This run uses the IHP SG13G2 PDK with a modified .lib file. The gates' delay, capacitance and power values were changed, so the results differ from those of the original IHP SG13G2. The other PDK files (.lef, .gds, wire RC) are unchanged.

[src/rtl/countdown_sched_pkg.sv]
// Shared types and default sizing for the countdown scheduler.
// The counter is owned by one requester at a time and walks it through LOAD -> COUNT -> DONE.
package countdown_sched_pkg;

    localparam int NREQ_DEF = 4;
    localparam int CW_DEF   = 4;

    typedef enum logic [1:0] {
        IDLE  = 2'd0,
        LOAD  = 2'd1,
        COUNT = 2'd2,
        DONE  = 2'd3
    } state_t;

endpackage

[src/rtl/down_counter.sv]
// Loadable down-counter that saturates at zero instead of wrapping.
module down_counter #(
    parameter int CW = 4
) (
    input  logic          clk,
    input  logic          rst,
    input  logic          load,
    input  logic [CW-1:0] din,
    input  logic          en,
    output logic [CW-1:0] q,
    output logic          zero
);

    always_ff @(posedge clk) begin
        if (rst) begin
            q <= '0;
        end else if (load) begin
            q <= din;
        end else if (en && (q != '0)) begin
            q <= q - CW'(1);
        end
    end

    assign zero = (q == '0);

endmodule

[src/rtl/countdown_sched.sv]
// Round-robin arbiter plus FSM that lends a single saturating down-counter to NREQ requesters.
module countdown_sched
    import countdown_sched_pkg::*;
#(
    parameter int NREQ = NREQ_DEF,
    parameter int CW   = CW_DEF
) (
    input  logic             clk,
    input  logic             rst,
    input  logic [NREQ-1:0]  req,
    input  logic [NREQ*CW-1:0] len,
    output logic [NREQ-1:0]  grant,
    output logic [CW-1:0]    q,
    output logic             busy,
    output logic [NREQ-1:0]  done
);

    localparam int IW = (NREQ > 1) ? $clog2(NREQ) : 1;

    state_t          state, state_n;
    logic [NREQ-1:0] grant_n;
    logic [IW-1:0]   own_idx, own_n;
    logic [IW-1:0]   last_idx, last_n;
    logic [IW-1:0]   win_idx;
    logic            win_found;
    logic            owner_req;
    logic [CW-1:0]   owner_len;
    logic            cnt_load, cnt_en, cnt_zero;

    assign owner_req = req[own_idx];
    assign owner_len = len[own_idx*CW +: CW];

    // Search starts just above the last owner so every requester eventually gets a turn.
    always_comb begin
        win_idx   = '0;
        win_found = 1'b0;
        for (int k = 0; k < NREQ; k++) begin
            if (!win_found && req[(int'(last_idx) + 1 + k) % NREQ]) begin
                win_found = 1'b1;
                win_idx   = IW'((int'(last_idx) + 1 + k) % NREQ);
            end
        end
    end

    always_ff @(posedge clk) begin
        if (rst) begin
            state    <= IDLE;
            grant    <= '0;
            own_idx  <= '0;
            last_idx <= IW'(NREQ - 1);
        end else begin
            state    <= state_n;
            grant    <= grant_n;
            own_idx  <= own_n;
            last_idx <= last_n;
        end
    end

    // Dropping the owner's request in LOAD or COUNT releases the counter without a done pulse.
    always_comb begin
        state_n  = state;
        grant_n  = grant;
        own_n    = own_idx;
        last_n   = last_idx;
        cnt_load = 1'b0;
        cnt_en   = 1'b0;
        case (state)
            IDLE: begin
                grant_n = '0;
                if (win_found) begin
                    grant_n = NREQ'(1) << win_idx;
                    own_n   = win_idx;
                    state_n = LOAD;
                end
            end
            LOAD: begin
                if (!owner_req) begin
                    state_n = IDLE;
                    grant_n = '0;
                    last_n  = own_idx;
                end else begin
                    cnt_load = 1'b1;
                    state_n  = COUNT;
                end
            end
            COUNT: begin
                if (!owner_req) begin
                    state_n = IDLE;
                    grant_n = '0;
                    last_n  = own_idx;
                end else if (cnt_zero) begin
                    state_n = DONE;
                end else begin
                    cnt_en = 1'b1;
                end
            end
            DONE: begin
                state_n = IDLE;
                grant_n = '0;
                last_n  = own_idx;
            end
            default: begin
                state_n = IDLE;
                grant_n = '0;
            end
        endcase
    end

    assign busy = (state != IDLE);
    assign done = (state == DONE) ? grant : '0;

    down_counter #(.CW(CW)) u_counter (
        .clk  (clk),
        .rst  (rst),
        .load (cnt_load),
        .din  (owner_len),
        .en   (cnt_en),
        .q    (q),
        .zero (cnt_zero)
    );

endmodule

[config.mk]
export PLATFORM = ihp-sg13g2
export DESIGN_NAME = countdown_sched
export DESIGN_NICKNAME = d
export VERILOG_FILES = /design/src/rtl/countdown_sched_pkg.sv /design/src/rtl/down_counter.sv /design/src/rtl/countdown_sched.sv
export SDC_FILE = /design/constraint.sdc
export NUM_CORES = 1
export LEC_CHECK = 0
export BUFFER_PORTS_ARGS = -buffer_cell sg13g2_buf_4
export CAP_MARGIN = 0
export CORE_UTILIZATION = 35
export CTS_CLUSTER_DIAMETER = 150
export CTS_CLUSTER_SIZE = 4
export DETAILED_ROUTE_END_ITERATION = 6
export GPL_ROUTABILITY_DRIVEN = 0
export GPL_TIMING_DRIVEN = 0
export LIB_FILES = /design/modified/sg13g2_stdcell_typ_1p20V_25C.lib
export PLACE_DENSITY_LB_ADDON = 0.08
export SLEW_MARGIN = 20
export SYNTH_ARGS = -nofsm -noshare
export SYNTH_HDL_FRONTEND = slang
export SYNTH_SLANG_ARGS = --single-unit
[constraint.sdc]
create_clock -name clk -period 1.67 [get_ports clk]
set_input_delay 0.0835 -clock clk [delete_from_list [all_inputs] [get_ports clk]]
set_output_delay 0.0835 -clock clk [all_outputs]
set_load 0.05 [all_outputs]
[ihp-sg13g2_excerpts/config.mk]
# Excerpt of ihp-sg13g2/config.mk
# The design's config.mk overrides what is set with ?=.
export DONT_USE_CELLS += \
sg13g2_lgcp_1 \
sg13g2_sighold \
sg13g2_slgcp_1 \
sg13g2_dfrbp_2
export IO_PLACER_V ?= Metal2
export IO_PLACER_H ?= Metal3
export CORE_MARGIN ?= 17.5
export PLACE_DENSITY ?= 0.65
export MIN_ROUTING_LAYER    ?= Metal2
export MAX_ROUTING_LAYER    ?= Metal5
[ihp-sg13g2_excerpts/tech.lef]
# Excerpt of ihp-sg13g2/lef/sg13g2_tech.lef
LAYER Metal2
  TYPE ROUTING ;
  DIRECTION VERTICAL ;
  PITCH 0.48 ;
  WIDTH 0.20 ;
END Metal2
LAYER Metal3
  TYPE ROUTING ;
  DIRECTION HORIZONTAL ;
  PITCH 0.42 ;
  WIDTH 0.20 ;
END Metal3
LAYER Metal4
  TYPE ROUTING ;
  DIRECTION VERTICAL ;
  PITCH 0.48 ;
  WIDTH 0.20 ;
END Metal4
LAYER Metal5
  TYPE ROUTING ;
  DIRECTION HORIZONTAL ;
  PITCH 0.42 ;
  WIDTH 0.20 ;
END Metal5
# Excerpt of ihp-sg13g2/lef/sg13g2_stdcell.lef
SITE CoreSite
  CLASS CORE ;
  SIZE 0.48 BY 3.78 ;
END CoreSite
[ihp-sg13g2_excerpts/setRC.tcl]
# Excerpt of ihp-sg13g2/setRC.tcl
# Resistance in kohm and capacitance in pF, per um of wire. Final timing uses extracted values instead.
set_layer_rc -layer Metal2 -resistance 2.53519E-03 -capacitance 1.69121E-04
set_layer_rc -layer Metal3 -resistance 1.54329E-03 -capacitance 1.82832E-04
set_layer_rc -layer Metal4 -resistance 6.31424E-04 -capacitance 1.66454E-04
set_layer_rc -layer Metal5 -resistance 6.84051E-04 -capacitance 8.57431E-05
set_wire_rc -signal -resistance 2.07259E-03 -capacitance 1.73072E-04
set_wire_rc -clock -resistance 2.48603E-03 -capacitance 1.44812E-04
[ihp-sg13g2_excerpts/modified/cells.lib]
/* modified .lib (not the original values) */
/* Excerpt of the modified library that the flow read. Cells: for some kinds of gate, the type with
   the most instances after synthesis (run 1). It also covers part of the worst setup path after
   layout (run 1). Delay tables are given for some arcs of that path, cut to the rows and columns
   near its slews and loads. Where several tables fit an arc's edges, the slowest sets its delay;
   tables that set no delay on this path are left out. Further tables are examples, with their first
   few index points only. Everything else is left out. */
/* /design/modified/sg13g2_stdcell_typ_1p20V_25C.lib (modified) */
library (sg13g2_stdcell_typ_1p20V_25C) {
  delay_model : table_lookup;
  capacitive_load_unit (1,pf);
  leakage_power_unit : "1pW";
  time_unit : "1ns";
  voltage_unit : "1V";
  nom_voltage : 1.2;
  power_lut_template (POWER_7x7ds1) {
    variable_1 : input_transition_time;
    variable_2 : total_output_net_capacitance;
  }
  lu_table_template (TIMING_DELAY_7x7ds1) {
    variable_1 : input_net_transition;
    variable_2 : total_output_net_capacitance;
  }
  power_lut_template (passive_POWER_7x1ds1) {
    variable_1 : input_transition_time;
  }
  cell (sg13g2_a21oi_1) {
    area : 9.072;
    cell_leakage_power : 190.032;
    pin (Y) {
      direction : "output";
      function : "!((A1*A2)+B1)";
      timing () {
        related_pin : "A1";
        timing_sense : negative_unate;
        timing_type : combinational;
        cell_rise (TIMING_DELAY_7x7ds1) {
          index_1 ("0.0186, 0.0966");
          index_2 ("0.001, 0.0234");
          values ( \
            "0.0745872, 0.284138", \
            "0.11551, 0.335748" \
          );
        }
      }
    }
    pin (A1) {
      direction : "input";
      capacitance : 0.00319476;
    }
    pin (A2) {
      direction : "input";
      capacitance : 0.00323246;
    }
    pin (B1) {
      direction : "input";
      capacitance : 0.00305099;
    }
  }
  cell (sg13g2_and2_1) {
    area : 9.072;
    cell_leakage_power : 173.389;
    pin (X) {
      direction : "output";
      function : "(A*B)";
      timing () {
        related_pin : "A";
        timing_sense : positive_unate;
        timing_type : combinational;
        cell_rise (TIMING_DELAY_7x7ds1) {
          index_1 ("0.0186, 0.0966");
          index_2 ("0.001, 0.0234, 0.039");
          values ( \
            "0.0729272, 0.14859, 0.196664", \
            "0.108336, 0.18507, 0.233059" \
          );
        }
      }
    }
    pin (A) {
      direction : "input";
      capacitance : 0.00249171;
    }
    pin (B) {
      direction : "input";
      capacitance : 0.0024854;
    }
  }
  cell (sg13g2_buf_1) {
    area : 7.2576;
    cell_leakage_power : 113.627;
    pin (X) {
      direction : "output";
      function : "A";
    }
    pin (A) {
      direction : "input";
      capacitance : 0.00228602;
    }
  }
  cell (sg13g2_buf_8) {
    area : 23.5872;
    pin (X) {
      direction : "output";
      function : "A";
      timing () {
        related_pin : "A";
        timing_sense : positive_unate;
        timing_type : combinational;
        cell_rise (TIMING_DELAY_7x7ds1) {
          index_1 ("0.0966, 0.174");
          index_2 ("0.001, 0.1872, 0.312");
          values ( \
            "0.123656, 0.221357, 0.279065", \
            "0.156124, 0.256418, 0.314002" \
          );
        }
      }
    }
    pin (A) {
      direction : "input";
      capacitance : 0.00865144;
    }
  }
  cell (sg13g2_dfrbpq_1) {
    area : 48.9888;
    cell_leakage_power : 857.667;
    pin (Q) {
      direction : "output";
      function : "IQ";
    }
    pin (CLK) {
      direction : "input";
      capacitance : 0.0034898;
      internal_power () {
        rise_power (passive_POWER_7x1ds1) {
          index_1 ("0.0186, 0.0966");
          values ( \
            "0.0131457, 0.012686" \
          );
        }
      }
    }
    pin (D) {
      direction : "input";
      capacitance : 0.00178872;
    }
    pin (RESET_B) {
      direction : "input";
      capacitance : 0.00640919;
    }
    ff (IQ,IQN) {
      clear : "RESET_B'";
      clocked_on : "CLK";
      next_state : "D";
    }
  }
  cell (sg13g2_dfrbpq_2) {
    area : 50.8032;
    pin (Q) {
      direction : "output";
      function : "IQ";
      timing () {
        related_pin : "CLK";
        timing_sense : non_unate;
        timing_type : rising_edge;
        cell_fall (TIMING_DELAY_7x7ds1) {
          index_1 ("0.0966, 0.174");
          index_2 ("0.001, 0.0468");
          values ( \
            "0.210504, 0.274674", \
            "0.236579, 0.300744" \
          );
        }
      }
    }
    pin (CLK) {
      direction : "input";
      capacitance : 0.00350162;
    }
    pin (D) {
      direction : "input";
      capacitance : 0.00179333;
    }
    pin (RESET_B) {
      direction : "input";
      capacitance : 0.00646471;
    }
    ff (IQ,IQN) {
      clear : "RESET_B'";
      clocked_on : "CLK";
      next_state : "D";
    }
  }
  cell (sg13g2_inv_1) {
    area : 5.4432;
    cell_leakage_power : 70.5636;
    pin (Y) {
      direction : "output";
      function : "!(A)";
      timing () {
        related_pin : "A";
        timing_sense : negative_unate;
        timing_type : combinational;
        cell_rise (TIMING_DELAY_7x7ds1) {
          index_1 ("0.0186, 0.0966");
          index_2 ("0.001, 0.0234");
          values ( \
            "0.0230325, 0.0950845", \
            "0.0446134, 0.142664" \
          );
        }
      }
    }
    pin (A) {
      direction : "input";
      capacitance : 0.00298215;
    }
  }
  cell (sg13g2_mux4_1) {
    area : 38.1024;
    cell_leakage_power : 460.325;
    pin (X) {
      direction : "output";
      function : "(A0*(!S0*!S1))+(A1*(S0*!S1))+(A2*(!S0*S1))+(A3*(S0*S1))";
      timing () {
        related_pin : "S0";
        timing_sense : negative_unate;
        timing_type : combinational;
        when : "(A2 * !A3 * S1)";
        cell_rise (TIMING_DELAY_7x7ds1) {
          index_1 ("0.0186, 0.0966");
          index_2 ("0.001, 0.0234");
          values ( \
            "0.277731, 0.405115", \
            "0.336666, 0.464566" \
          );
        }
      }
      internal_power () {
        related_pin : "S1";
        rise_power (POWER_7x7ds1) {
          index_1 ("0.0186, 0.0966");
          index_2 ("0.001, 0.0234, 0.039");
          values ( \
            "0.00966741, 0.0100564, 0.0101158", \
            "0.0100488, 0.01052, 0.0105509" \
          );
        }
      }
    }
    pin (A0) {
      direction : "input";
      capacitance : 0.00308846;
    }
    pin (A1) {
      direction : "input";
      capacitance : 0.00306331;
    }
    pin (A2) {
      direction : "input";
      capacitance : 0.00308697;
    }
    pin (A3) {
      direction : "input";
      capacitance : 0.00315552;
    }
    pin (S0) {
      direction : "input";
      capacitance : 0.00915615;
    }
    pin (S1) {
      direction : "input";
      capacitance : 0.00557004;
    }
  }
  cell (sg13g2_nand2b_1) {
    area : 9.072;
    cell_leakage_power : 208.361;
    pin (Y) {
      direction : "output";
      function : "!(!A_N*B)";
    }
    pin (A_N) {
      direction : "input";
      capacitance : 0.00199554;
    }
    pin (B) {
      direction : "input";
      capacitance : 0.00269258;
    }
  }
  cell (sg13g2_nand4_1) {
    area : 10.8864;
    pin (Y) {
      direction : "output";
      function : "!(A*B*C*D)";
      timing () {
        related_pin : "A";
        timing_sense : negative_unate;
        timing_type : combinational;
        cell_fall (TIMING_DELAY_7x7ds1) {
          index_1 ("0.0186, 0.0966, 0.174");
          index_2 ("0.001, 0.0234");
          values ( \
            "0.0931418, 0.385022", \
            "0.135753, 0.439287", \
            "0.165776, 0.493474" \
          );
        }
      }
    }
    pin (A) {
      direction : "input";
      capacitance : 0.00255522;
    }
    pin (B) {
      direction : "input";
      capacitance : 0.0026792;
    }
    pin (C) {
      direction : "input";
      capacitance : 0.00269587;
    }
    pin (D) {
      direction : "input";
      capacitance : 0.00266941;
    }
  }
  cell (sg13g2_nor2_1) {
    area : 7.2576;
    cell_leakage_power : 147.604;
    pin (Y) {
      direction : "output";
      function : "!(A+B)";
      timing () {
        related_pin : "B";
        timing_sense : negative_unate;
        timing_type : combinational;
        cell_fall (TIMING_DELAY_7x7ds1) {
          index_1 ("0.0186, 0.0966, 0.174, 0.3294");
          index_2 ("0.001, 0.0234, 0.039");
          values ( \
            "0.0353213, 0.118722, 0.17422", \
            "0.0695464, 0.192847, 0.253078", \
            "0.0878152, 0.248193, 0.319083", \
            "0.110879, 0.33095, 0.422313" \
          );
        }
      }
    }
    pin (A) {
      direction : "input";
      capacitance : 0.00282783;
    }
    pin (B) {
      direction : "input";
      capacitance : 0.00271473;
    }
  }
  cell (sg13g2_o21ai_1) {
    area : 9.072;
    cell_leakage_power : 187.427;
    pin (Y) {
      direction : "output";
      function : "!((A1+A2)*B1)";
      timing () {
        related_pin : "A2";
        timing_sense : negative_unate;
        timing_type : combinational;
        cell_rise (TIMING_DELAY_7x7ds1) {
          index_1 ("0.0186, 0.0966, 0.174");
          index_2 ("0.001, 0.0234");
          values ( \
            "0.0924044, 0.341855", \
            "0.138878, 0.398147", \
            "0.171496, 0.453136" \
          );
        }
      }
      internal_power () {
        related_pin : "B1";
        rise_power (POWER_7x7ds1) {
          index_1 ("0.0186, 0.0966");
          index_2 ("0.001, 0.0234");
          values ( \
            "0.00198506, 0.00258703", \
            "0.00180529, 0.00231037" \
          );
        }
      }
    }
    pin (A1) {
      direction : "input";
      capacitance : 0.00451788;
    }
    pin (A2) {
      direction : "input";
      capacitance : 0.0044764;
    }
    pin (B1) {
      direction : "input";
      capacitance : 0.0043009;
    }
  }
  cell (sg13g2_or4_1) {
    area : 14.5152;
    cell_leakage_power : 194.851;
    pin (X) {
      direction : "output";
      function : "(A+B+C+D)";
      timing () {
        related_pin : "A";
        timing_sense : positive_unate;
        timing_type : combinational;
        cell_rise (TIMING_DELAY_7x7ds1) {
          index_1 ("0.0186, 0.0966, 0.174");
          index_2 ("0.001, 0.0234, 0.039");
          values ( \
            "0.078358, 0.159142, 0.210396", \
            "0.128331, 0.208937, 0.260209", \
            "0.162863, 0.244902, 0.295987" \
          );
        }
      }
    }
    pin (A) {
      direction : "input";
      capacitance : 0.00238082;
    }
    pin (B) {
      direction : "input";
      capacitance : 0.00229738;
    }
    pin (C) {
      direction : "input";
      capacitance : 0.00226724;
    }
    pin (D) {
      direction : "input";
      capacitance : 0.00219171;
    }
  }
  cell (sg13g2_tiehi) {
    area : 7.2576;
    cell_leakage_power : 109.164;
    pin (L_HI) {
      direction : "output";
      function : "1";
    }
  }
  cell (sg13g2_xnor2_1) {
    area : 14.5152;
    cell_leakage_power : 206.453;
    pin (Y) {
      direction : "output";
      function : "!(A^B)";
      timing () {
        related_pin : "B";
        timing_sense : positive_unate;
        timing_type : combinational;
        when : "A";
        cell_fall (TIMING_DELAY_7x7ds1) {
          index_1 ("0.0186, 0.0966");
          index_2 ("0.001, 0.0234");
          values ( \
            "0.0820115, 0.186037", \
            "0.118512, 0.225288" \
          );
        }
      }
    }
    pin (A) {
      direction : "input";
      capacitance : 0.00579044;
    }
    pin (B) {
      direction : "input";
      capacitance : 0.00524096;
    }
  }
}
The following results are with the modified .lib, not the original.
**Yosys cells after proc, flatten, opt, wreduce, memory -nomap -nowiden**

Index checks and enable logic that the tools add are counted.

- Bitwise gates (word level): 4
- Equality and inequality tests: 6
- Order comparisons: 5
- Shift operators: 2
- Muxes and demuxes: 40
- Reduce and logical (&&, ||, !) cells: 21
- Add/sub/neg operators: 5

Operators with widths:

| kind | number |
|---|---|
| $mux W4 | 5 |
| $mux W1 | 18 |
| $mux W2 | 9 |
| $lt A3 B4 Y1 const B | 4 |
| $shiftx A16 B5 Y4 | 1 |
| $pmux W4 S3 | 1 |
| $bmux W1 S2 | 5 |
| $reduce_or A2 Y1 | 5 |
| $pmux W2 S4 | 1 |
| $reduce_and A2 Y1 | 3 |
| $reduce_bool A2 Y1 | 3 |
| $add A2 B1 Y2 const B | 2 |
| $add A2 B2 Y2 const B | 2 |
| $and A1 B1 Y1 const A | 4 |
| $eq A2 B2 Y1 const B | 2 |
| $logic_and A1 B1 Y1 | 4 |
| $logic_not A4 Y1 | 1 |
| $ne A2 B2 Y1 const B | 2 |
| $pmux W2 S2 | 1 |
| $reduce_bool A4 Y1 | 1 |
| $shl A1 B2 Y4 const A | 1 |
| $sub A4 B1 Y4 const B | 1 |
| $logic_not A1 Y1 | 3 |
| $lt A2 B3 Y1 const B | 1 |
| other kinds (3) | 3 |

- Register bits after elaboration: 14
- Output and inout bits: 13

**Logic depth before layout (Yosys ltp)**

Gate-level depths: netlist (run 1).

- Word-level depth: 19
- Depth in mapped cells: 6

**By module**

From an unflattened synthesis (run 1), not the netlist that was laid out.

- Cell total of the unflattened synthesis: 110
- Area, all modules: 1,772.6 um2

Modules (own cells, without submodules):

| module | seq. area each (um2) | area each (um2) | cells an instance | instances |
|---|---|---|---|---|
| countdown_sched | 489.9 | 1,331.7 | 81 | 1 |
| down_counter | 196.0 | 440.9 | 29 | 1 |

**Worst setup path after synthesis (run 1)**

OpenSTA, ideal clock, no wires.

- Path type: register to register
- Start point: register own_idx[0]
- End point: register u_counter.q[0]
- Cell stages (with the launch flop): 6
- Arrival: 1,464 ps
- Path buffers: 1
- Path slack: 43 ps
- Required time: 1,507 ps
- Setup time: 163 ps
- Cells stage by stage: dfrbpq_1 buf_16 mux4_1 nand4_1 nor2b_1 a221oi_1

- Cells in the longest elaborated chain, start to end: 6
- Elaborated cells between the ends (all ways): 10

RTL lines:

| item | line | text |
|---|---|---|
| start, declared | countdown_sched.sv:22 | `logic [IW-1:0] own_idx, own_n;` |
| start signal, assigned | countdown_sched.sv:54 | `own_idx <= own_n;` |
| $bmux W1 S2 | countdown_sched.sv:30 | `assign owner_req = req[own_idx];` |
| $mux W1 (not written as such) | countdown_sched.sv:30 |  |
| $mux W1 | countdown_sched.sv:87 | `if (!owner_req) begin` |
| $mux W1 | countdown_sched.sv:67 | `case (state)` |
| $logic_and A1 B1 Y1 | down_counter.sv:19 | `end else if (en && (q != '0)) begin` |
| $reduce_bool A2 Y1 (no line) | -- |  |
| end signal, assigned | down_counter.sv:18 | `q <= din;` |
| end signal, assigned | down_counter.sv:20 | `q <= q - CW'(1);` |
| end, declared | down_counter.sv:10 | `output logic [CW-1:0] q,` |

Parallel ways exist; a longest one is shown, timed or not. The select of a mux whose other input is x is not followed.
A chain may end at the register's enable or synchronous reset.

**Final worst setup path (run 1)**

- Start point: register own_idx[0]
- End point: register u_counter.q[1]

The elaborated chain is that of the path after synthesis.

**Cells and area after synthesis (run 1), for the excerpt's cell types**

Cells by type:

| cell type | number | area of all instances (um2) |
|---|---|---|
| dfrbpq_1 | 14 | 685.8 |
| nor2_1 | 11 | 79.8 |
| o21ai_1 | 9 | 81.6 |
| and2_1 | 8 | 72.6 |
| nand2b_1 | 8 | 72.6 |
| a21oi_1 | 7 | 63.5 |
| mux4_1 | 5 | 190.5 |
| inv_1 | 4 | 21.8 |
| nand4_1 | 2 | 21.8 |
| buf_1 | 2 | 14.5 |
| or4_1 | 1 | 14.5 |
| xnor2_1 | 1 | 14.5 |
| tiehi | 1 | 7.3 |
| types not in the excerpt (12) | 33 | 366.4 |
| all cells | 106 | 1,707.2 |

**Slew, load and delay along the final worst setup path (run 1)**

Extracted parasitics: loads include the wires, and delays are computed at the effective capacitance, not at the whole load.

- Path type: register to register
- Launch clock arrival: 0.2533 ns

Arcs:

| cell type | arc | edges | input wire delay (ns) | slew at the input (ns) | fanout | load (pF) | arc delay (ns) | arrival at the output (ns) |
|---|---|---|---|---|---|---|---|---|
| dfrbpq_2 | CLK->Q | rise->fall | 0.0000 | 0.1244 | 2 | 0.0125 | 0.2359 | 0.4893 |
| mux4_1 | S0->X | fall->rise | 0.0002 | 0.0334 | 2 | 0.0166 | 0.3775 | 0.8669 |
| buf_8 | A->X | rise->rise | 0.0003 | 0.1366 | 4 | 0.0192 | 0.1501 | 1.0173 |
| nand4_1 | A->Y | rise->fall | 0.0003 | 0.0375 | 2 | 0.0071 | 0.1841 | 1.2018 |
| buf_1 | A->X | fall->fall | 0.0001 | 0.2013 | 1 | 0.0074 | 0.1674 | 1.3693 |
| xnor2_1 | B->Y | fall->fall | 0.0001 | 0.0493 | 1 | 0.0058 | 0.1191 | 1.4884 |
| o21ai_1 | A2->Y | fall->rise | 0.0000 | 0.0698 | 1 | 0.0043 | 0.1611 | 1.6496 |
| nor2_1 | B->Y | rise->fall | 0.0000 | 0.1329 | 1 | 0.0028 | 0.0896 | 1.7392 |

- Arrival: 1.7392 ns
- Required time: 1.8072 ns
- Path slack: 0.0680 ns

The following results are with the modified .lib, not the original.
==> results of run 1 <==
-- registers in the layout, summed over array words and instances, names as in the netlist --
signal,flops
grant,4
last_idx,2
state,2
own_idx,2
u_counter.q,4
-- per-layer routing --
| metal | global-route usage (%) | share of wire, % |
|---|---|---|
| Metal5 | 0 | 0 |
| Metal4 | 0.179 | 3.7 |
| Metal3 | 7.15 | 38 |
| Metal2 | 13.8 | 58 |
-- through the flow --
step	hold WS, ps	instance area, sq um	std cells	setup TNS [ps]	utilization (%)
floorplan	335	1800	119	0	-
global placement	384	2280	152	-195	48.5
detailed placement	387	2300	154	-364	48.8
CTS	145	2330	161	0	49.6
global route	178	2350	161	-22.3	50.0
finish	158	2350	161	0	50.0
-- cells in the mapped netlist, types with 4 or more instances --
| library cell | number | area share, % |
|---|---|---|
| nor2b_1 | 6 | 3.2 |
| mux4_1 | 5 | 11 |
| o21ai_1 | 9 | 4.8 |
| and2_1 | 8 | 4.3 |
| nand2b_1 | 8 | 4.3 |
| inv_1 | 4 | 1.3 |
| nand2_1 | 5 | 2.1 |
| nor3_1 | 5 | 2.7 |
| a21oi_1 | 7 | 3.7 |
| dfrbpq_1 | 14 | 40 |
| nor2_1 | 11 | 4.7 |
-- power by group through the flow --
| stage | Sequential [mW] | Combinational (mW) | Clock, mW |
|---|---|---|---|
| 6_report | 0.607 | 0.282 | 0.111 |
| 5_1_grt | 0.612 | 0.305 | 0.127 |
| 4_1_cts | 0.607 | 0.277 | 0.117 |
| 3_5_place_dp | 0.623 | 0.275 | 0 |
| 3_3_place_gp | 0.621 | 0.271 | 0 |
| 2_1_floorplan | 0.646 | 0.169 | 0 |
-- cell type report --
type	count	area, sq um	share of cell area (%)
Buffer	3	38.1	1.62
Clock buffer	3	27.2	1.16
Inverter	4	21.8	0.925
Multi-Input combinational cell	83	929	39.5
Sequential cell	14	688	29.2
Tie cell	14	102	4.32
Timing Repair Buffer	40	548	23.3
-- what timing repair did --
action,in CTS,in global routing
resized for setup,3,3
setup buffers,5,0
setup endpoints to repair,4,7
pin swaps,2,1
-- worst max path at each step --
stage / start / to / slack, ps / cells past startpoint
after floorplan: own_idx[0] / u_counter.q[0] / 40 / 5
after global placement: own_idx[0] / u_counter.q[0] / -120 / 5
after detailed placement: own_idx[0] / u_counter.q[0] / -160 / 6
after CTS: last_idx[0] / grant[2] / 70 / 5
after global routing: own_idx[0] / u_counter.q[1] / -20 / 7
final: own_idx[0] / u_counter.q[1] / 70 / 7
-- cells in the final DEF, fill, tap and decap left out, types with 5 or more instances in the layout --
master    count
buf_4        33
tiehi        14
dfrbpq_1     13
nor2_1       10
o21ai_1       9
and2_1        8
nand2b_1      8
a21oi_1       7
buf_1         7
nor2b_1       6
nand2_1       5
mux4_1        5
-- cells by family after synthesis --
group                     after synthesis  synth area share [%]
xor gates and xnor gates                1                 0.850
other                                   1                 0.425
and+or+nand+nor                        55                  29.0
AOI/OAI and AO/OA                      22                  12.7
muxes                                   5                  11.2
buffers and inverters                   8                  5.63
DFF                                    14                  40.2
==> flow_metrics.env, run 1 <==
export IMPL_status="complete, no violations"
export IMPL_clkPwrFrac_pct=11.1
export IMPL_cts_max_level=1
export IMPL_r2r_cells=7
export IMPL_tightestPinTransition_ps=468
export IMPL_io_buffer_count=33
export IMPL_critPathBufInv=2
export IMPL_worstPathArrival_ps=1740
export IMPL_slew_viol_final=0
export IMPL_clkLatencyLatePin_ps=250
export IMPL_yosysUniqueCellTypes=25
export IMPL_ys_ff_latch=14
export IMPL_initial_core_util_pct=36.3
export IMPL_seq_area_frac_synth_pct=40.2
export IMPL_power_mw=1.00
export IMPL_tapCellCount=0
export IMPL_first_global_vias=990
export IMPL_critPathTopFamily="multiplexers"
export IMPL_crit_path_max_fanout=4
export IMPL_gr_total_overflow=0
export IMPL_drt_metal2_wl_um=2210
export IMPL_drc=0
export IMPL_ir_drop_uv=2580
export IMPL_syn_to_final_growth_pct=37.8
export IMPL_p_leak_nw=282
export IMPL_synth_area_sq_mm=0.00171
export IMPL_worstHoldEndpoint="state[0]"
export IMPL_slew_headroom_pct=81.3
export IMPL_die_area_sq_mm=0.0110
export IMPL_root_buffer="buf_2"
export IMPL_hold_depth=2
export IMPL_hp_start="rst"
export IMPL_nets=185
export IMPL_numCtsBuffers=3
export IMPL_cts_clk_slew_worst_paths_ps=120
export IMPL_clk_path_buf_depth=2
export IMPL_ios=35
export IMPL_drtIter0Drc=87
export IMPL_setup_ws_ps=68.0
export IMPL_cts_sinks=14
export IMPL_netlist_instances=106
export IMPL_rsz0062_at_grt="yes"
export IMPL_crit_reg2reg_launch="own_idx[0]"
export IMPL_cts_tree="built"
export IMPL_wl_metal3_um=1460
export IMPL_place_hpwl_um=3050
export IMPL_critical_path_class="reg -> reg"
export IMPL_routed_wl_um=3810
export IMPL_max_stage_delay_ps=380
export IMPL_drive_above_1_share_pct=26.1
export IMPL_vias_per_cell=5.86
export IMPL_antenna_found_initial=0
export IMPL_fp_row_count=18
export IMPL_p_sw_share_pct=24.6
export IMPL_cp_required_ps=1810
export IMPL_p_int_mw=0.754
export IMPL_grt_usage_pct=5.06
export IMPL_p_per_area_mw_per_mm2=425
export IMPL_drt_pass1_iter_count=4
export IMPL_setup_viol=0
export IMPL_finalCriticalPeriod_ps=1600
export IMPL_yosysWarnings=1
export IMPL_fp_dieH_um=105
export IMPL_drv_fanout=0
export IMPL_syn_area_per_cell_sq_um=16.1
export IMPL_max_cap_violations=0
export IMPL_comb_power_share_pct=28.2
export IMPL_wl_per_cell_um=23.7
export IMPL_cts_hold_buf=0
export IMPL_finalHoldViolCount=0
export IMPL_core_area_sq_mm=0.00470
export IMPL_reg2reg_to="u_counter.q[1]"
export IMPL_setup_worst_path_end_class="flop"
export IMPL_wl_metal4_um=140
export IMPL_fmax_ghz=0.624
export IMPL_slowest_stage="mux4_1"
export IMPL_grt_first_pass_wirelength_um=6080
export IMPL_diodes=0
export IMPL_p_sw_mw=0.246
export IMPL_r2r_slack_ps=70
export IMPL_die_x_um=105
export IMPL_ys_flop_type="dfrbpq_1"
export IMPL_startpoint_type="flop"
export IMPL_period_share_pct=95.9
export IMPL_crit_chain="mux4_1 > buf_8 > nand4_1 > buf_1 > xnor2_1 > o21ai_1 > nor2_1"
export IMPL_holdCritPathClass="in -> reg"
export IMPL_antenna_left=0
export IMPL_place_ws_ps=-161
export IMPL_fillerInstances=291
export IMPL_grt_start_max_net_pins=9
export IMPL_vias=943
export IMPL_p_seq_share_pct=60.7
export IMPL_fin_worst_skew_ps=1.81
No activity file was read; power rests on OpenSTA's default activity.
==> inputs of run 2 (changes only) <==
Settings changed: BUFFER_PORTS_ARGS -buffer_cell sg13g2_buf_4 to default, DONT_BUFFER_PORTS from default to 1.
The following results are with the modified .lib, not the original.
==> run 2 against run 1 <==
Hold slack gained 1.2 ps. Via count shrank 15%. Non-clock buffer count shrank 32. Routed wire length shrank 14%. Largest power group unchanged.
==> flow_metrics.env, run 2 (synthesis results as in run 1) <==
export IMPL_tightestPinTransition_ps=363
export IMPL_setup_ws_ps=46.1
export IMPL_cp_required_ps=1770
export IMPL_drt_pass1_iter_count=4
export IMPL_p_sw_share_pct=23.9
export IMPL_fin_worst_skew_ps=1.95
export IMPL_dp_cells=121
export IMPL_grt_start_max_net_pins=9
export IMPL_die_x_um=105
export IMPL_clk_path_buf_depth=2
export IMPL_status="complete, no violations"
export IMPL_rsz0062_at_grt="yes"
export IMPL_tapCellCount=0
export IMPL_p_int_mw=0.729
export IMPL_cts_tree="built"
export IMPL_hp_start="rst"
export IMPL_seq_area_sq_um=688
export IMPL_setup_viol=0
export IMPL_worstPathArrival_ps=1720
export IMPL_fin_cells=129
export IMPL_finalHoldViolCount=0
export IMPL_root_buffer="buf_2"
export IMPL_finalCriticalPeriod_ps=1620
export IMPL_power_mw=0.958
export IMPL_numCtsBuffers=3
export IMPL_place_ws_ps=-144
export IMPL_nets=153
export IMPL_reg2reg_to="u_counter.q[0]"
export IMPL_p_per_area_mw_per_mm2=499
export IMPL_initial_core_util_pct=36.3
export IMPL_die_area_sq_mm=0.0110
export IMPL_r2r_cells=6
export IMPL_io_buffer_count=0
export IMPL_critPathLaunch="own_idx[0]"
export IMPL_fp_row_count=18
export IMPL_vias_per_cell=6.22
export IMPL_vias=803
export IMPL_drc=0
export IMPL_p_sw_mw=0.229
export IMPL_multi_input_area_sq_um=940
export IMPL_cts_max_level=1
export IMPL_critical_path_class="reg -> reg"
export IMPL_reg_top3="grant x4, u_counter.q x4"
export IMPL_r2r_slack_ps=50
export IMPL_core_area_sq_mm=0.00470
export IMPL_ios=35
export IMPL_holdCritPathClass="in -> reg"
export IMPL_fp_dieH_um=105
export IMPL_ir_drop_uv=2740
export IMPL_setup_worst_path_end_class="flop"
export IMPL_wl_per_cell_um=25.5
export IMPL_cp_endpoint="u_counter.q[0]"
export IMPL_slew_headroom_pct=85.5
export IMPL_gr_total_overflow=0
export IMPL_place_hpwl_um=2700
export IMPL_crit_path_max_fanout=4
export IMPL_diodes=0
export IMPL_cts_clk_slew_worst_paths_ps=120
export IMPL_p_seq_share_pct=66.8
export IMPL_clkPwrFrac_pct=11.2
export IMPL_clkLatencyLatePin_ps=250
export IMPL_p_leak_nw=324
export IMPL_mostFrequentLayoutCells="14 x tiehi, 13 x dfrbpq_1, 10 x nor2_1"
export IMPL_grt_first_pass_wirelength_um=5070
export IMPL_slew_viol_final=0
export IMPL_syn_to_final_growth_pct=12.5
export IMPL_crit_reg2reg_launch="own_idx[0]"
export IMPL_drtIter0Drc=27
export IMPL_cts_sinks=14
export IMPL_mostFrequentLayoutCell="tiehi"
export IMPL_fillerInstances=314
export IMPL_drive_above_1_share_pct=8.53
export IMPL_startpoint_type="flop"
export IMPL_comb_power_share_pct=22.1
export IMPL_grt_usage_pct=4.33
export IMPL_antenna_left=0
export IMPL_antenna_found_initial=0
export IMPL_routed_wl_um=3290
export IMPL_fmax_ghz=0.616
export IMPL_max_cap_violations=0
export IMPL_first_global_vias=742
export IMPL_drv_fanout=0
export IMPL_period_share_pct=97.2
## run 2: final cells by class
type	instances	area share, %
plain buffers	4	3.87
flip-flops and latches	14	35.8
inverters	4	1.13
tie cells	14	5.29
multi-input cells	83	48.9
repair buffers	7	3.59
clock buffers	3	1.42
## run 2: power by group through the flow
| stage | logic [mW] | clock network (mW) | registers, mW |
|---|---|---|---|
| floorplan | 0.169 | 0 | 0.646 |
| global placement | 0.191 | 0 | 0.655 |
| detailed placement | 0.194 | 0 | 0.655 |
| CTS | 0.206 | 0.113 | 0.639 |
| global route | 0.233 | 0.127 | 0.645 |
| finish | 0.211 | 0.107 | 0.640 |
## run 2: how the worst min path moves through the flow
stage          slack (ps)        to  cells after the start
2_1_floorplan         340  state[0]                      1
3_3_place_gp          380  grant[2]                      0
3_5_place_dp          370  state[0]                      1
4_1_cts               140  state[0]                      2
5_1_grt               170  state[0]                      2
6_report              160  state[0]                      2
## run 2: layer usage
metal	wire, um	GRT usage, %	part of all wire (%)	vias to the layer above
Metal5	0	0	0	-
Metal4	93	0	2.8	0
Metal3	1260	5.78	38	17
Metal2	1930	12.4	59	357
Metal1	-	-	-	429
## run 2: critical path: stages (launching register included)
cell and delay [ps]:
dfrbpq_2 240, buf_16 100, mux4_1 360, buf_8 140, nand4_1 210, nor2b_1 210
a221oi_1 210
## run 2: metrics by stage
| step | utilization [%] | TNS [ps] | cell area [sq um] | hold WS, ps |
|---|---|---|---|---|
| after CTS | 39.9 | 0 | 1880 | 144 |
| after global routing | 40.9 | -159 | 1920 | 168 |
| after global placement | 38.3 | -190 | 1800 | 376 |
| after floorplan | - | 0 | 1800 | 335 |
| final | 40.9 | 0 | 1920 | 160 |
| after detailed placement | 38.6 | -249 | 1820 | 373 |
## run 2: what timing repair did
action | in CTS | in global routing
setup buffers | 2 | 3
pin swaps | 1 | 2
gates resized for setup | 3 | 3
setup endpoints to repair | 4 | 11
hold buffers | 0 | 0
==> inputs of run 3 (changes only) <==
Settings changed: CTS_BUF_LIST from default to sg13g2_buf_16, RECOVER_POWER from default to 50.
The following results are with the modified .lib, not the original.
==> run 3 against run 2 <==
Via count shrank 1.6%. Final cell count is the same. Setup slack gained 23 ps. Highest routed layer unchanged. Global-route usage barely moved. Fmax grew 1.4%. Largest power group unchanged. Hold slack gained 91 ps. Sequential share of layout area fell by 1.9 points.
==> flow_metrics.env, run 3 (synthesis results as in run 1) <==
export IMPL_p_sw_share_pct=21.8
export IMPL_vias=790
export IMPL_slew_viol_final=0
export IMPL_cts_max_level=1
export IMPL_slew_headroom_pct=85.3
export IMPL_fp_dieH_um=105
export IMPL_r2r_slack_ps=70
export IMPL_drc=0
export IMPL_cts_sinks=14
export IMPL_cp_required_ps=1670
export IMPL_antenna_found_initial=0
export IMPL_cts_tree="built"
export IMPL_crit_path_max_fanout=4
export IMPL_power_mw=1.18
export IMPL_vias_per_cell=6.12
export IMPL_ir_drop_uv=2510
export IMPL_period_share_pct=95.9
export IMPL_tapCellCount=0
export IMPL_drt_pass1_iter_count=4
export IMPL_fin_worst_skew_ps=0.323
export IMPL_cts_clk_slew_worst_paths_ps=30
export IMPL_place_hpwl_um=2700
export IMPL_setup_worst_path_end_class="flop"
export IMPL_clk_path_buf_depth=2
export IMPL_ios=35
export IMPL_wl_metal3_um=1280
export IMPL_diodes=0
export IMPL_finalHoldViolCount=0
export IMPL_first_global_vias=746
export IMPL_drive_above_1_share_pct=8.53
export IMPL_critical_path_class="reg -> reg"
export IMPL_max_cap_violations=0
export IMPL_worstPathArrival_ps=1610
export IMPL_drv_fanout=0
export IMPL_routed_wl_um=3350
export IMPL_dp_cells=121
export IMPL_core_area_sq_mm=0.00470
export IMPL_dpl_cell_area_sq_mm=0.00182
export IMPL_clkPwrFrac_pct=26.9
export IMPL_cts_hold_buf=0
export IMPL_grt_usage_pct=4.28
export IMPL_fin_setup_tns_ps=0
export IMPL_p_per_area_mw_per_mm2=582
export IMPL_design_area_sq_mm=0.00203
export IMPL_p_int_mw=0.924
export IMPL_holdCritPathClass="in -> reg"
export IMPL_fp_row_count=18
export IMPL_status="complete, no violations"
export IMPL_gr_total_overflow=0
export IMPL_top_layer="Metal4"
export IMPL_io_buffer_count=0
export IMPL_antenna_left=0
export IMPL_fillerInstances=304
export IMPL_tightestPinTransition_ps=368
export IMPL_mostFrequentLayoutCells="14 x tiehi, 13 x dfrbpq_1, 10 x nor2_1"
export IMPL_die_x_um=105
export IMPL_fin_cells=129
export IMPL_comb_power_share_pct=18.0
export IMPL_initial_core_util_pct=36.3
export IMPL_die_area_sq_mm=0.0110
export IMPL_mostFrequentLayoutCell="tiehi"
export IMPL_syn_to_final_growth_pct=18.9
export IMPL_finalCriticalPeriod_ps=1600
export IMPL_p_leak_nw=315
export IMPL_p_seq_share_pct=55.1
export IMPL_grt_start_max_net_pins=9
export IMPL_p_sw_mw=0.258
export IMPL_numCtsBuffers=3
export IMPL_reg_top3="grant x4, u_counter.q x4"
export IMPL_nets=153
export IMPL_wl_per_cell_um=26.0
export IMPL_rsz0062_at_grt="yes"
export IMPL_whs_ps=251
export IMPL_grt_first_pass_wirelength_um=5010
export IMPL_root_buffer="buf_16"
export IMPL_startpoint_type="flop"
export IMPL_fmax_ghz=0.625
export IMPL_clkLatencyLatePin_ps=170
export IMPL_drt_metal2_wl_um=1950
export IMPL_wl_metal4_um=115
export IMPL_setup_viol=0
export IMPL_drtIter0Drc=22
-- run 3: power by group through the flow --
stage / Clock, mW / Sequential, mW / Combinational [mW]
CTS: 0.323 / 0.649 / 0.206
detailed placement: 0 / 0.655 / 0.194
global route: 0.339 / 0.656 / 0.233
global placement: 0 / 0.655 / 0.191
floorplan: 0 / 0.646 / 0.169
finish: 0.318 / 0.651 / 0.213
-- run 3: layer usage --
metal	track usage, %	up-vias
Metal2	12.0	343
Metal5	0	-
Metal3	5.91	20
Metal1	-	427
Metal4	0	0
-- run 3: cell type report --
class	instances	area, sq um	area share (%)
plain buffers	4	74.4	3.66
clock buffers	3	136	6.70
inverters	4	21.8	1.07
multi-input cells	83	940	46.3
flip-flops and latches	14	688	33.9
tie cells	14	102	5.00
repair buffers	7	68.9	3.40
-- run 3: repair_timing --
action / CTS / global route
pin swaps: 1 / 2
cloned: 0 / 0
endpoints found under the setup margin: 4 / 11
gates resized for setup: 2 / 4
setup buffers: 2 / 3
-- run 3: final timing paths --
path / startpoint / endpoint / depth (start not counted)
max: own_idx[0] / u_counter.q[0] / 6
min: rst / state[0] / 2
max reg2reg: own_idx[0] / u_counter.q[0] / 6
min reg2reg: state[0] / state[0] / 1
-- run 3: worst max-delay path: stages, from the launching register on --
cell	delay, ps
dfrbpq_2	200
buf_16	100
mux4_1	360
buf_8	140
nand4_1	210
nor2b_1	210
a221oi_1	210
-- run 3: per-stage QoR --
stage / setup slack (ps) / utilization [%]
2_1_floorplan: 42.9 / -
3_3_place_gp: -118 / 38.3
3_5_place_dp: -144 / 38.6
4_1_cts: 10.0 / 42.2
5_1_grt: -25.4 / 43.2
6_report: 68.9 / 43.2
